==> src/rtl/fetch_pkg.sv <==
// Shared types for the fetch stage. FAULT state exists only when
// FETCH_ALIGN_CHECK_EN is defined.
package fetch_pkg;

  localparam int INSTR_BYTES = 4;

`ifdef FETCH_ALIGN_CHECK_EN
  typedef enum logic [1:0] {
    IDLE  = 2'd0,
    RUN   = 2'd1,
    FAULT = 2'd2
  } fetch_state_e;
`else
  typedef enum logic [1:0] {
    IDLE = 2'd0,
    RUN  = 2'd1
  } fetch_state_e;
`endif

  typedef struct packed {
    logic [31:0] pc;
    logic [31:0] instr;
  } fetch_entry_t;

endpackage

==> src/rtl/fetch_fifo.sv <==
// Synchronous instruction buffer of fetch_entry_t with flush. The head entry is
// read straight from storage so decode sees it with no added latency.
module fetch_fifo
  import fetch_pkg::*;
#(
  parameter int DEPTH = 4,
  localparam int AW = $clog2(DEPTH),
  localparam int CW = AW + 1
) (
  input  logic         clk,
  input  logic         rst_n,
  input  logic         flush_i,
  input  logic         push_i,
  input  fetch_entry_t data_i,
  input  logic         pop_i,
  output fetch_entry_t data_o,
  output logic         valid_o,
  output logic [CW-1:0] count_o
);

  fetch_entry_t  mem_q [DEPTH];
  logic [AW-1:0] wrPtr_q, rdPtr_q;
  logic [CW-1:0] count_q, count_d;
  logic          doPop, full;

  always_comb begin
    valid_o = (count_q != '0);
    full    = (count_q == CW'(DEPTH));
    doPop   = pop_i && valid_o;
    count_d = count_q + CW'(push_i) - CW'(doPop);
    data_o  = valid_o ? mem_q[rdPtr_q] : '0;
    count_o = count_q;
  end

  always_ff @(posedge clk or negedge rst_n) begin
    if (!rst_n) begin
      for (int i = 0; i < DEPTH; i++) mem_q[i] <= '0;
      wrPtr_q <= '0;
      rdPtr_q <= '0;
      count_q <= '0;
    end else if (flush_i) begin
      wrPtr_q <= '0;
      rdPtr_q <= '0;
      count_q <= '0;
    end else begin
      if (push_i) begin
        mem_q[wrPtr_q] <= data_i;
        wrPtr_q        <= wrPtr_q + 1'b1;
      end
      if (doPop) rdPtr_q <= rdPtr_q + 1'b1;
      count_q <= count_d;
    end
  end

  // The upstream credit limit must make this impossible.
  noOverflow: assert property (@(posedge clk) disable iff (!rst_n)
    !(push_i && !flush_i && full && !doPop));

endmodule

==> src/rtl/fetch_unit.sv <==
// Instruction-fetch stage: owns the PC, issues credit-limited word requests and
// buffers returns for decode. FETCH_ALIGN_CHECK_EN adds a sticky misaligned-redirect fault.
module fetch_unit
  import fetch_pkg::*;
#(
  parameter logic [31:0] RESET_PC   = 32'h0000_0000,
  parameter int          FIFO_DEPTH = 4
) (
  input  logic        clk,
  input  logic        rst_n,
  output logic        imem_req_valid,
  input  logic        imem_req_ready,
  output logic [31:0] imem_req_addr,
  input  logic        imem_rsp_valid,
  input  logic [31:0] imem_rsp_data,
  output logic        inst_valid,
  input  logic        inst_ready,
  output logic [31:0] inst_data,
  output logic [31:0] inst_pc,
`ifdef FETCH_ALIGN_CHECK_EN
  output logic        fetch_fault,
`endif
  input  logic        redirect_valid,
  input  logic [31:0] redirect_pc
);

  localparam int CW = $clog2(FIFO_DEPTH) + 1;

  fetch_state_e  state_q, state_d;
  logic [31:0]   reqPc_q, reqPc_d, rspPc_q, rspPc_d, redirTarget;
  logic [CW-1:0] outstanding_q, outstanding_d, killCnt_q, killCnt_d, fifoCount;
  logic [CW:0]   inFlight;
  logic          reqFire, rspKeep, fifoPop;
  fetch_entry_t  pushEntry, headEntry;

  always_comb begin
    redirTarget    = redirect_pc & ~32'(INSTR_BYTES - 1);
    inFlight       = {1'b0, outstanding_q} + {1'b0, fifoCount};
    imem_req_valid = (state_q == RUN) && !redirect_valid
                     && (inFlight < (CW+1)'(FIFO_DEPTH));
    imem_req_addr  = reqPc_q;
    reqFire        = imem_req_valid && imem_req_ready;
    // Responses still owed to a flushed path are consumed by killCnt, never buffered.
    rspKeep        = imem_rsp_valid && (killCnt_q == '0) && !redirect_valid;
    fifoPop        = inst_valid && inst_ready && !redirect_valid;
    pushEntry      = '{pc: rspPc_q, instr: imem_rsp_data};
    inst_data      = headEntry.instr;
    inst_pc        = headEntry.pc;
  end

  always_comb begin
    state_d       = state_q;
    reqPc_d       = reqPc_q;
    rspPc_d       = rspPc_q;
    killCnt_d     = killCnt_q;
    outstanding_d = outstanding_q + CW'(reqFire) - CW'(imem_rsp_valid);
    case (state_q)
      IDLE:    state_d = RUN;
      default: state_d = state_q;
    endcase
    if (reqFire) reqPc_d = reqPc_q + 32'(INSTR_BYTES);
    if (rspKeep) rspPc_d = rspPc_q + 32'(INSTR_BYTES);
    if (imem_rsp_valid && (killCnt_q != '0)) killCnt_d = killCnt_q - 1'b1;
    if (redirect_valid) begin
      reqPc_d   = redirTarget;
      rspPc_d   = redirTarget;
      killCnt_d = outstanding_q - CW'(imem_rsp_valid);
`ifdef FETCH_ALIGN_CHECK_EN
      if (redirect_pc[1:0] != 2'b00) state_d = FAULT;
`endif
    end
  end

  always_ff @(posedge clk or negedge rst_n) begin
    if (!rst_n) begin
      state_q       <= IDLE;
      reqPc_q       <= RESET_PC;
      rspPc_q       <= RESET_PC;
      outstanding_q <= '0;
      killCnt_q     <= '0;
    end else begin
      state_q       <= state_d;
      reqPc_q       <= reqPc_d;
      rspPc_q       <= rspPc_d;
      outstanding_q <= outstanding_d;
      killCnt_q     <= killCnt_d;
    end
  end

`ifdef FETCH_ALIGN_CHECK_EN
  assign fetch_fault = (state_q == FAULT);
`endif

  fetch_fifo #(.DEPTH(FIFO_DEPTH)) u_fifo (
    .clk     (clk),
    .rst_n   (rst_n),
    .flush_i (redirect_valid),
    .push_i  (rspKeep),
    .data_i  (pushEntry),
    .pop_i   (fifoPop),
    .data_o  (headEntry),
    .valid_o (inst_valid),
    .count_o (fifoCount)
  );

endmodule

==> config.mk <==
export PLATFORM = ihp-sg13g2
export DESIGN_NAME = fetch_unit
export DESIGN_NICKNAME = d
export VERILOG_FILES = /design/src/rtl/fetch_pkg.sv /design/src/rtl/fetch_fifo.sv /design/src/rtl/fetch_unit.sv
export SDC_FILE = /design/constraint.sdc
export NUM_CORES = 1
export LEC_CHECK = 0
export ABC_AREA = 1
export BUFFER_PORTS_ARGS = -buffer_cell sg13g2_buf_4
export CAP_MARGIN = 20
export CORE_MARGIN = 20
export CORE_UTILIZATION = 29
export DETAILED_ROUTE_END_ITERATION = 10
export PLACE_DENSITY = 0.46
export SLEW_MARGIN = 40
export SYNTH_ARGS = -nofsm -noshare
export SYNTH_HDL_FRONTEND = slang
export SYNTH_SLANG_ARGS = --single-unit
==> constraint.sdc <==
create_clock -name clk -period 5.1 [get_ports clk]
set_input_delay 0.255 -clock clk [delete_from_list [all_inputs] [get_ports clk]]
set_output_delay 0.255 -clock clk [all_outputs]
set_load 0.01 [all_outputs]
== After elaboration in Yosys (flattened, before gate mapping) ==
Index checks and enable logic that the tools add are counted.

* Bitwise gates (word level): 3
* Order comparisons: 4
* Muxes and demuxes: 18
* Add/sub/neg operators: 11
* Reduce and logical (&&, ||, !) cells: 20

{| class="wikitable"
|+ Operator list
! kind !! number
|-
| 256-bit bitwise mux || 1
|-
| 64-bit two-way mux || 4
|-
| 64-bit binary-select mux with 2-bit select || 1
|-
| 64-bit demux with 2-bit select || 1
|-
| 32-bit two-way mux || 4
|-
| 32-bit by 3-bit adder with 32-bit output, second input constant || 2
|-
| 1-bit logical AND || 10
|-
| 3-bit two-way mux || 3
|-
| 3-bit by 1-bit subtractor with 3-bit output || 3
|-
| 2-bit two-way mux || 4
|-
| 2-bit nonzero test || 4
|-
| 3-bit by 1-bit adder with 3-bit output || 2
|-
| 3-bit greater-or-equal comparator, second input constant || 2
|-
| 2-bit inverter with 3-bit output || 2
|-
| 3-bit nonzero test || 2
|-
| 2-bit by 1-bit adder with 2-bit output, second input constant || 2
|-
| 3-bit by 3-bit adder with 4-bit output || 1
|-
| 4-bit by 3-bit less-than comparator with 1-bit output, second input constant || 1
|-
| 3-bit zero test || 1
|-
| 3-bit by 1-bit less-than comparator with 1-bit output, second input constant || 1
|-
| 3-bit by 1-bit subtractor with 3-bit output, second input constant || 1
|-
| 2-bit zero test || 1
|-
| 2-bit AND reduction || 1
|-
| 1-bit zero test || 1
|-
| 1-bit inverter || 1
|}

* Word-level logic and storage cells: 72
* Output and inout bits: 98
* Input port bits: 70
* Flip-flop bits (word level): 334

== Depth between registers and ports, before layout ==
Gate-level depths: netlist (run 1).

* Depth in word-level cells: 6
* Gate-level depth with buffers: 16
* Mapped depth without buffers: 16

== Hierarchy ==
A second synthesis (run 1) with hierarchy kept.

* Cells, all modules: 1939
* Area total of the unflattened synthesis: 30489.2 µm²

{| class="wikitable"
|+ By module, submodules not included
! module !! area an instance (µm²) !! seq. area each (µm²) !! cells each !! times used
|-
| fetch_fifo || 23485.6 || 12884.1 || 1441 || 1
|-
| fetch_unit || 7003.6 || 3282.2 || 498 || 1
|}

== Least setup slack after synthesis (run 1) ==
No wires, ideal clock.

* Kind: register to register
* Start: register reqPc_q[2] (netlist: imem_req_addr[2])
* End: register reqPc_q[30] (netlist: imem_req_addr[30])
* Setup time: 119 ps
* Period minus slack after synthesis: 2434 ps
* Arrival time: 2316 ps
* Cell stages (with the launch flop): 17
* Slack: 2666 ps
* Required time: 4981 ps
* Path buffers: 0
* Cell sequence: dfrbpq_1 > nand3_1 > nor3_2 > nand4_1 > nor3_2 > nand4_1 > nor3_2 > nand4_1 > nor3_2 > nand4_1 > nor2_2 > nand2_2 > nor2_2 > nand3_1 > nand2b_2 > nand3_1 > nand2_1

* Longest elaborated chain between the ends: 3

{| class="wikitable"
|+ Ends and longest elaborated chain
! element !! line !! source
|-
| start: declaration || fetch_unit.sv:30 || <nowiki>logic [31:0] reqPc_q, reqPc_d, rspPc_q, rspPc_d, redirTarget;</nowiki>
|-
| start signal: assignment || fetch_unit.sv:83 || <nowiki>reqPc_q <= reqPc_d;</nowiki>
|-
| 32-bit by 3-bit adder with 32-bit output || fetch_unit.sv:61 || <nowiki>if (reqFire) reqPc_d = reqPc_q + 32'(INSTR_BYTES);</nowiki>
|-
| 32-bit two-way mux || fetch_unit.sv:61 ||
|-
| 32-bit two-way mux || fetch_unit.sv:64 || <nowiki>if (redirect_valid) begin</nowiki>
|}

Every way passes these cells. The select of a mux whose other input is x is not followed.
A chain may end at the register's enable or synchronous reset.

== Worst setup path after layout (run 1) ==
* Start: register reqPc_q[2] (netlist: imem_req_addr[2])
* End: register reqPc_q[31] (netlist: imem_req_addr[31])

The elaborated chain is that of the path after synthesis.

==> results.md, run 1 <==
* Avg WL per Cell at 28.63 um
* Worst stage delay on the critical path at 0.29 ns
* Commonest non-fill, non-tap cell in the layout: dfrbpq_1
* CP dominant cell by count: nor3_2
* Final worst slack at 2.148 ns
* TNS Setup at 0 ns
* MaxCap Viol Count at 0
* Area Overhead vs Synth at 19.84%
* Total CTS buffers at 50
* Data required, critical path at 5.26 ns
* Post-DR vias/cell at 6.076
* Fin cells at 2166
* Largest net degree at the start of global routing at 9
* Final antenna-violating net count at 0
* Synth Area per Inst at 15.37 um2
* Post-CTS setup buffer count at 0
* Crit-path max FO at 6
* Comb pwr share at 19.1%
* CP cell instances: nand3_1, nor3_2, nand4_1, nor3_2, nand4_1, nor3_2, nand4_1, nor3_2, nand4_1, nor3_2, nand2_2, nor3_1, nand3_1, nand2_1, nand2_1
* FMAX at 0.3388 GHz
* Critical path origin: imem_req_addr[2]$_DFFE_PN0P_
* H-Tree Depth at 3
* Slew Viols, Final at 0
* Starting Density at 29.36%
* Clock Path Buffers at 3
* Placed cells at 2108
* Most frequent cells in the layout: dfrbpq_1 (322), o21ai_1 (301), nand2_1 (276)
* Share of cells above drive strength 1 at 10.85%
* Min-Delay Path Depth at 3
* Routed wl Metal4 at 361 um
* Post-Place Worst Slack at 2.186 ns
* GPL Wtd Cong at 0.5321
* Part of the power in registers at 51.2%
* Net Sw Frac at 22.57%
* Switch Pwr at 1.877 mW
* CP max-delay cell: nand4_1
* CP top delay family: simple AND/OR/NAND/NOR gates
* Wire length on Metal2 at 28290 um
* Post-CTS Resized at 0
* Leakage at 4118 nW
* Hold WS at 0.1642 ns
* DIE WIDTH at 353.4 um
* Well Taps at 0
* Crit path depth at 15
* Critical Path Start Type: flip-flop
* # diodes at 0
* # setup viols final at 0
* Number of DRC markers in iteration 0 at 412
* Final Skew at 0.008138 ns
* CTS root buffer: buf_16
* Hold-fix buffers, CTS at 0
* Clock sink count at 322
* Total Routing Usage GR at 6.409%
* Worst relative slew slack at 69.59%
* 1st-pass router iterations at 4
* FP Rows at 82
* Flops & latches, synth at 322
* Routed wl Metal3 at 33350 um
* IO Port Bufs at 161
* Setup crit end kind: flip-flop
* Hold Fails Final Rpt at 0
* First-pass GRT wire length at 95750 um
* Reg clk slew, reported paths at 0.03 ns
* Worst r2r path cells at 15
* Initial antenna violation count at 0
* Synth top area share at 55.38%
* Power Density at 243.7 mW/mm2
* Crit path buf inv count at 0
* Die Height at 353.4 um
* Status: complete, no violations
* Post-synthesis cell count at 1853
* Post-DP HPWL at 47830 um
* GRT overflow at 0
* Fillers at 6304
* RSZ-0062 raised after global routing: no
* Peak supply drop at 5.779 mV
* R2r setup slk at 2.15 ns
* Vias in the first global route at 14083
* Register area share after synthesis at 55.38%
* Max-fanout violation count at 0
* Final Util at 35.19%
* Post-synth top area cell: dfrbpq_1
* Total wire length at 62010 um
* Synth unique cells at 26
* Net count, final at 2230
* Final period util at 57.88%
* Via count at 13161
* Worst r2r dst: imem_req_addr[31]$_DFFE_PN0P_
* Crit path capture: imem_req_addr[31]$_DFFE_PN0P_
* Multi-input gate area at 0.01081 mm2
* Top Ports at 168
* CTS tree: built
* Die area at 0.1249 mm2
* Worst hold-check path type: in2reg
* Warnings, synthesis at 1
* Clock network power share at 29.7%
* Mapped cell area at 0.02848 mm2
* Register area at 0.01577 mm2
* Kind of critical path: reg2reg
* Reg-to-Reg Start: imem_req_addr[2]$_DFFE_PN0P_
* Worst-Margin Slew at 0.7626 ns
* WP data arrival at 3.11 ns
* Clk Latency, worst-skew pair at 0.28 ns
* DR DRC count at 0
* Dominant cells by area after synthesis: dfrbpq_1 (55%), o21ai_1 (9.6%), nand2_1 (7.0%)
* Int Power at 6.436 mW
* Core Box Area at 0.09701 mm2
* Minimum clock period after layout at 2.952 ns
-- per-stage QoR --
step	area, um2	power, mW
2_1_floorplan	28510	5.139
3_3_place_gp	31500	5.901
3_5_place_dp	31500	5.914
4_1_cts	34130	8.402
5_1_grt	34130	8.701
6_report	34130	8.317
-- Yosys cell counts --
| cell type | n |
|---|---|
| nor4_1 | 1 |
| or2_2 | 1 |
| nand3_1 | 103 |
| dfrbpq_1 | 322 |
| nand2b_2 | 1 |
| buf_1 | 131 |
| nor3_2 | 8 |
| tielo | 1 |
| a21o_1 | 1 |
| nand4_1 | 13 |
| tiehi | 1 |
| nand2b_1 | 137 |
| nor2_1 | 84 |
| nor2_2 | 2 |
| inv_1 | 167 |
| buf_2 | 1 |
| a21oi_1 | 215 |
| nor3_1 | 15 |
| o21ai_1 | 301 |
| nand3b_1 | 5 |
| nand2_2 | 2 |
| xor2_1 | 6 |
| xnor2_1 | 16 |
| a22oi_1 | 42 |
| nand2_1 | 276 |
| buf_4 | 1 |
-- cell type report --
class / count / area share (%)
Tie cell: 5 / 0.1063
Inverter: 167 / 2.663
Multi-Input combinational cell: 1229 / 31.67
Sequential cell: 322 / 46.21
Clock buffer: 58 / 7.707
Timing Repair Buffer: 385 / 11.64
-- how the worst min path moves through the flow --
stage / start / end / slack, ns
final: redirect_pc[9] / rspPc_q[9]$_DFFE_PN0P_ / 0.16
after global routing: redirect_pc[11] / rspPc_q[11]$_DFFE_PN0P_ / 0.11
after CTS: redirect_pc[9] / rspPc_q[9]$_DFFE_PN0P_ / 0.11
after detailed placement: u_fifo.mem_q[135]$_DFFE_PN0P_ / u_fifo.mem_q[135]$_DFFE_PN0P_ / 0.28
after global placement: u_fifo.mem_q[182]$_DFFE_PN0P_ / u_fifo.mem_q[182]$_DFFE_PN0P_ / 0.27
after floorplan: u_fifo.rdPtr_q[1]$_DFFE_PN0P_ / u_fifo.rdPtr_q[1]$_DFFE_PN0P_ / 0.26
-- layer usage --
metal / global-route usage, % / part of all wire (%)
Metal5: 0 / 0
Metal4: 0 / 0.58
Metal3: 12.63 / 54
Metal2: 12.95 / 46
-- power by group through the flow --
| stage | clock network, mW | registers (mW) | logic [mW] |
|---|---|---|---|
| after floorplan | 0 | 4.23 | 0.908 |
| after global placement | 0 | 4.28 | 1.62 |
| after detailed placement | 0 | 4.29 | 1.63 |
| after CTS | 2.50 | 4.26 | 1.64 |
| after global routing | 2.59 | 4.30 | 1.81 |
| final | 2.47 | 4.26 | 1.59 |
-- sequential cells by signal, indices dropped and copies added (netlist names) --
name	count
imem_req_addr	30
killCnt_q	3
outstanding_q	3
rspPc_q	30
state_q	1
u_fifo.count_o	3
u_fifo.mem_q	248
u_fifo.rdPtr_q	2
u_fifo.wrPtr_q	2
-- logic make-up after synthesis --
logic type / after synthesis / synth area share [%]
xor gates and xnor gates: 22 / 1.121
and+or+nand+nor: 648 / 18.75
buffers and inverters: 300 / 6.612
other: 2 / 0.05096
AOI/OAI and AO/OA: 559 / 18.08
DFF: 322 / 55.38
-- worst min-delay path: stages --
cell and delay [ns]:
buf_4 0.06, inv_1 0.04, o21ai_1 0.05
Note: power is estimated with default switching activity, not from simulation.
==> run 2, diff against run 1 <==
--- a/config.mk
+++ b/config.mk
@@ -11,7 +11,7 @@
 export CORE_MARGIN = 20
 export CORE_UTILIZATION = 29
 export DETAILED_ROUTE_END_ITERATION = 10
-export PLACE_DENSITY = 0.46
+export PLACE_DENSITY = 0.47
 export SLEW_MARGIN = 40
 export SYNTH_ARGS = -nofsm -noshare
 export SYNTH_HDL_FRONTEND = slang
==> constraint.sdc (replaced) <==
create_clock -name clk -period 2.7 [get_ports clk]
set_input_delay 0.135 -clock clk [delete_from_list [all_inputs] [get_ports clk]]
set_output_delay 0.135 -clock clk [all_outputs]
set_load 0.01 [all_outputs]
==> run 2 against run 1 <==
Via count increased by 3.4%. Critical path depth decreased by 1. Sequential share of layout area decreased by 0.71 points. Sequential cell count unchanged. Design area increased by 1.6%. First-iteration DRC count increased by 7.0%. Critical path type unchanged.
==> results.md, run 2 (synthesis gave the netlist of run 1 again) <==
* Status: complete, no violations
* Core Box Area at 0.09701 mm2 (unchanged)
* # diodes at 0 (unchanged)
* Initial antenna violation count at 0 (unchanged)
* Final antenna-violating net count at 0 (unchanged)
* Final Util at 35.73% (+0.55 points)
* Largest net degree at the start of global routing at 9 (unchanged)
* Register area at 0.01577 mm2 (unchanged)
* Dpl cell area at 0.03193 mm2 (+1.3%)
* H-Tree Depth at 3 (unchanged)
* Hold WS at 0.05381 ns (-0.1104 ns)
* GPL Wtd Cong at 0.5383 (+1.2%)
* Fillers at 6288 (-0.25%)
* Clock sink count at 322 (unchanged)
* RSZ-0062 raised after global routing: yes
* Reg clk slew, reported paths at 0.02 ns (about the same)
* Net count, final at 2287 (+2.6%)
* Min-delay src: redirect_pc[13]
* Commonest non-fill, non-tap cell in the layout: dfrbpq_1
* Share of cells above drive strength 1 at 11.88% (+1.0 points)
* Total wire length at 64850 um (+4.6%)
* Critical Path Start Type: flip-flop
* Data required, critical path at 2.86 ns (-2.40 ns)
* Fin cells at 2223 (+2.6%)
* Leakage at 4088 nW (-0.73%)
* R2r setup slk at 0.22 ns (-1.93 ns)
* Post-DP HPWL at 49620 um (+3.7%)
* Max reg flops at 248 (unchanged)
* Post-DR vias/cell at 6.123 (+0.77%)
* Hold Fails Final Rpt at 0 (unchanged)
* Clock Path Buffers at 3 (unchanged)
* CP cell instances: nand3_1, nor3_1, nand4_1, nor3_2, nand4_1, nor3_2, nand4_1, nor3_2, nand4_1, nor3_1, nand4_1, nand2_1, nand2_1, a21oi_1
* Worst hold-check path type: in2reg
* Slew Viols, Final at 0 (unchanged)
* Post-route cell area at 0.03466 mm2 (+1.6%)
* CP top delay family: simple AND/OR/NAND/NOR gates
* Worst stage delay on the critical path at 0.23 ns (-0.06 ns)
* Reg-to-Reg Start: rspPc_q[3]$_DFFE_PN0P_
* Crit path buf inv count at 0 (unchanged)
* CTS tree: built
* Worst r2r dst: rspPc_q[31]$_DFFE_PN0P_
* CP dominant cell by count: nand4_1
* Total CTS buffers at 50 (unchanged)
* CTS root buffer: buf_16
* Multi-input gate area at 0.01083 mm2 (+0.13%)
* MaxCap Viol Count at 0 (unchanged)
* Placed cells at 2155 (+2.2%)
* Minimum clock period after layout at 2.484 ns (-0.4682 ns)
* Clk Latency, worst-skew pair at 0.28 ns (about the same)
* Via count at 13611 (+3.4%)
* FP Rows at 82 (unchanged)
* Crit-path max FO at 5 (-1)
* DR DRC count at 0 (unchanged)
* # setup viols final at 0 (unchanged)
* Max-fanout violation count at 0 (unchanged)
* Area Overhead vs Synth at 21.70%
* Die area at 0.1249 mm2 (unchanged)
* Top Ports at 168 (unchanged)
* CP max-delay cell: nand4_1
* Die Height at 353.4 um (unchanged)
* Min-Delay Path Depth at 3 (unchanged)
* Worst r2r path cells at 14 (-1)
* Setup crit end kind: flip-flop
* Avg WL per Cell at 29.17 um (+1.9%)
* GRT overflow at 0 (unchanged)
* WP data arrival at 2.64 ns (-0.47 ns)
* FMAX at 0.4026 GHz (+19%)
* Well Taps at 0 (unchanged)
* Number of DRC markers in iteration 0 at 441 (+7.0%)
* Power Total at 15.78 mW (+90%)
* Vias in the first global route at 14482 (+2.8%)
* Total Routing Usage GR at 6.701% (+0.29 points)
* First-pass GRT wire length at 99600 um (+4.0%)
* Peak supply drop at 6.930 mV (+20%)
* Most flops, register: u_fifo.mem_q
* Starting Density at 29.36% (unchanged)
* Worst-Margin Slew at 0.5637 ns (-0.1988 ns)
* DIE WIDTH at 353.4 um (unchanged)
* 1st-pass router iterations at 4 (unchanged)
* Critical path origin: rspPc_q[3]$_DFFE_PN0P_
* Most frequent cells in the layout: dfrbpq_1 (322), o21ai_1 (301), nand2_1 (276)
* IO Port Bufs at 161 (unchanged)
* Final Skew at 0.007665 ns (-0.0004726 ns)
* Final period util at 91.98% (+34 points)
* Worst relative slew slack at 77.52% (+7.9 points)
* Hold-critical path endpoint: imem_req_addr[13]$_DFFE_PN0P_
* Kind of critical path: reg2reg
* Power Density at 455.1 mW/mm2 (+87%)
[run 2: worst register-to-register path, stage by stage, from the launching register on]
cell      delay, ns
dfrbpq_1       0.22
nand3_1        0.17
nor3_1         0.14
nand4_1        0.21
nor3_2         0.13
nand4_1        0.18
nor3_2         0.17
nand4_1        0.23
nor3_2         0.16
nand4_1        0.20
nor3_1         0.21
nand4_1        0.17
nand2_1        0.06
nand2_1        0.06
a21oi_1        0.06
[run 2: how the worst max path moves through the flow]
stage / endpoint / depth (start not counted) / slack (ns)
3_5_place_dp: imem_req_addr[30]$_DFFE_PN0P_ / 16 / 0.10
6_report: rspPc_q[31]$_DFFE_PN0P_ / 14 / 0.22
4_1_cts: imem_req_addr[30]$_DFFE_PN0P_ / 16 / 0.10
3_3_place_gp: imem_req_addr[30]$_DFFE_PN0P_ / 16 / 0.16
5_1_grt: rspPc_q[31]$_DFFE_PN0P_ / 15 / -0.04
2_1_floorplan: imem_req_addr[30]$_DFFE_PN0P_ / 16 / 0.27
[run 2: what timing repair did]
item,CTS,global route
gates resized for setup,0,2
endpoints found under the setup margin,0,8
hold buffers,1,0
setup buffers,0,9
endpoints found under the hold margin,1,0
[run 2: power breakdown]
| part | switching (mW) | internal [mW] |
|---|---|---|
| Clock | 1.55 | 3.12 |
| Sequential | 0.345 | 7.71 |
| Combinational | 1.69 | 1.36 |
| Total | 3.59 | 12.2 |
[run 2: area by class of cell]
type / count / area share [%]
inverter: 167 / 2.622
clock buffer: 58 / 7.590
sequential: 322 / 45.51
multi-input combinational: 1229 / 31.23
timing repair buffer: 442 / 12.94
tie: 5 / 0.1047
[run 2: routing by layer]
metal / wire (um) / part of all wire, % / track usage, %
Metal2: 28640 / 44 / 13.36
Metal3: 35720 / 55 / 13.35
Metal4: 474 / 0.73 / 0
Metal5: 6 / 0.0093 / 0
[run 2: through the flow]
step	worst slack, ns	TNS (ns)
after floorplan	0.2657	0
final	0.2164	0
after detailed placement	0.1035	0
after global placement	0.1636	0
after global routing	-0.03532	-0.03532
after CTS	0.1015	0
==> run 3, diff against run 2 <==
--- a/config.mk
+++ b/config.mk
@@ -9,9 +9,9 @@
 export BUFFER_PORTS_ARGS = -buffer_cell sg13g2_buf_4
 export CAP_MARGIN = 20
 export CORE_MARGIN = 20
-export CORE_UTILIZATION = 29
+export CORE_UTILIZATION = 53
 export DETAILED_ROUTE_END_ITERATION = 10
-export PLACE_DENSITY = 0.47
+export PLACE_DENSITY = 0.78
 export SLEW_MARGIN = 40
 export SYNTH_ARGS = -nofsm -noshare
 export SYNTH_HDL_FRONTEND = slang
==> run 3 against run 2 <==
Die area shrank 41%. Critical path depth grew 1. Maximum frequency shrank 4.1%. Sequential share of layout area grew 0.33 points. Routed wire length shrank 9.7%. Design area shrank 0.72%. Power shrank 2.7%. Setup slack lost 0.11 ns. Critical endpoint unchanged. Largest power group unchanged. Highest routed layer unchanged.
==> results.md, run 3 (synthesis gave the netlist of run 1 again) <==
* Status: complete, no violations
* Most flops, register: u_fifo.mem_q
* # diodes at 0 (unchanged)
* Post-DP HPWL at 43790 um (-12%)
* Largest net degree at the start of global routing at 9 (unchanged)
* Leakage at 1378 nW (-66%)
* CTS tree: built
* TNS Setup at 0 ns (unchanged)
* H-Tree Depth at 3 (unchanged)
* CTS root buffer: buf_8
* CP cell instances: nand2_1, nor3_1, nand4_1, nor3_2, nand4_1, nor3_2, nand4_1, nor3_1, nand3_1, nor3_1, nand3_1, nor3_2, nand3_1, nand2_1, a21oi_1
* Starting Density at 54.28% (+25 points)
* GPL Wtd Cong at 0.5471 (+1.6%)
* IO Port Bufs at 161 (unchanged)
* MaxCap Viol Count at 0 (unchanged)
* Final Skew at 0.01188 ns (+0.004215 ns)
* Share of cells above drive strength 1 at 11.67% (-0.21 points)
* Hold Fails Final Rpt at 0 (unchanged)
* Crit path buf inv count at 0 (unchanged)
* Total Routing Usage GR at 10.25% (+3.5 points)
* Die Height at 271.8 um (-23%)
* Avg WL per Cell at 26.48 um (-9.2%)
* DR DRC count at 0 (unchanged)
* Clock sink count at 322 (unchanged)
* Initial antenna violation count at 0 (unchanged)
* WP data arrival at 2.77 ns (+0.13 ns)
* Worst-Margin Slew at 0.5486 ns (-0.01512 ns)
* Clock Path Buffers at 3 (unchanged)
* Die area at 0.07389 mm2 (-41%)
* Worst stage delay on the critical path at 0.23 ns (about the same)
* FMAX at 0.3863 GHz (-4.1%)
* Vias in the first global route at 14183 (-2.1%)
* Core Box Area at 0.05247 mm2 (-46%)
* Top Ports at 168 (unchanged)
* Slew Viols, Final at 0 (unchanged)
* Minimum clock period after layout at 2.589 ns (+0.1051 ns)
* Area Overhead vs Synth at 20.82%
* Post-DR vias/cell at 6.324 (+3.3%)
* Max reg flops at 248 (unchanged)
* GRT overflow at 0 (unchanged)
* Clk Latency, worst-skew pair at 0.32 ns (+0.04 ns)
* Final Util at 65.58% (+30 points)
* Data required, critical path at 2.89 ns (+0.03 ns)
* Fillers at 2488 (-60%)
* CP max-delay cell: dfrbpq_1
* Well Taps at 0 (unchanged)
* Kind of critical path: reg2reg
* Setup crit end kind: flip-flop
* Critical Path Start Type: flip-flop
* Final antenna-violating net count at 0 (unchanged)
* Total wire length at 58540 um (-9.7%)
* Commonest non-fill, non-tap cell in the layout: dfrbpq_1
* Worst relative slew slack at 78.12% (+0.60 points)
* FP Rows at 60 (-27%)
* Worst hold-check path type: in2reg
* Number of DRC markers in iteration 0 at 719 (+63%)
* Power Density at 445.9 mW/mm2 (-2.0%)
* Most frequent cells in the layout: dfrbpq_1 (322), o21ai_1 (301), nand2_1 (276)
* Final period util at 95.88% (+3.9 points)
* Crit-path max FO at 5 (unchanged)
* 1st-pass router iterations at 5 (+1)
* Max-fanout violation count at 0 (unchanged)
* Reg clk slew, reported paths at 0.03 ns (about the same)
* # setup viols final at 0 (unchanged)
* Via count at 13982 (+2.7%)
* Total CTS buffers at 50 (unchanged)
* First-pass GRT wire length at 92430 um (-7.2%)
* DIE WIDTH at 271.8 um (-23%)
* Peak supply drop at 10.15 mV (+47%)
* Net count, final at 2275 (-0.52%)
* CP top delay family: simple AND/OR/NAND/NOR gates
## run 3: path summary, 6_finish.rpt
| kind | startpoint | endpoint | slack (ns) | cells after the start |
|---|---|---|---|---|
| min in group asynchronous | rst_n | u_fifo.mem_q[253]$_DFFE_PN0P_ | 0.15 | 2 |
| max | rspPc_q[2]$_DFFE_PN0P_ | rspPc_q[31]$_DFFE_PN0P_ | 0.11 | 15 |
| max in group asynchronous | rst_n | u_fifo.mem_q[93]$_DFFE_PN0P_ | 1.71 | 5 |
| min reg2reg | u_fifo.mem_q[137]$_DFFE_PN0P_ | u_fifo.mem_q[137]$_DFFE_PN0P_ | 0.29 | 2 |
| min | redirect_pc[7] | rspPc_q[7]$_DFFE_PN0P_ | 0.03 | 3 |
| max reg2reg | rspPc_q[2]$_DFFE_PN0P_ | rspPc_q[31]$_DFFE_PN0P_ | 0.11 | 15 |
## run 3: metrics by stage
step                hold slack (ns)  instances  total power, mW  cell area [um2]  worst slack, ns
floorplan                    0.2320       1856            9.706            28510           0.2657
CTS                      0.00005185       2199            15.38            34280          0.01001
finish                      0.02708       2211            15.34            34410           0.1114
global placement             0.2730       2134            10.97            31730           0.2144
detailed placement           0.2796       2134            11.07            31730          0.09567
global route              0.0002670       2211            15.93            34410         -0.05308
## run 3: worst reg2reg max path, delay by kind of cell (launching register included)
kind	cells	stage delay, ns
DFF	1	0.23
and+or+nand+nor	14	2.18
AOI/OAI and AO/OA	1	0.05
## run 3: layout make-up
type | instances | area (um2) | area share [%]
Clock buffer | 58 | 2435 | 7.075
Inverter | 167 | 909.0 | 2.641
Multi-Input combinational cell | 1229 | 10850 | 31.52
Sequential cell | 322 | 15770 | 45.84
Tie cell | 5 | 36.29 | 0.1054
Timing Repair Buffer | 430 | 4411 | 12.82
## run 3: layer usage
metal	track usage (%)	routed length, um
Metal4	0.1522	1785
Metal3	16.69	26750
Metal2	24.99	29990
Metal5	0	18
## run 3: power breakdown
group / internal (mW) / switching (mW)
clock: 2.86 / 1.41
sequential: 7.70 / 0.353
combinational: 1.35 / 1.66
## run 3: what timing repair did
action,in CTS,in global routing
hold endpoints to repair,7,0
setup buffers,0,12
gates resized for setup,0,5
setup endpoints to repair,0,9
hold buffers,7,0
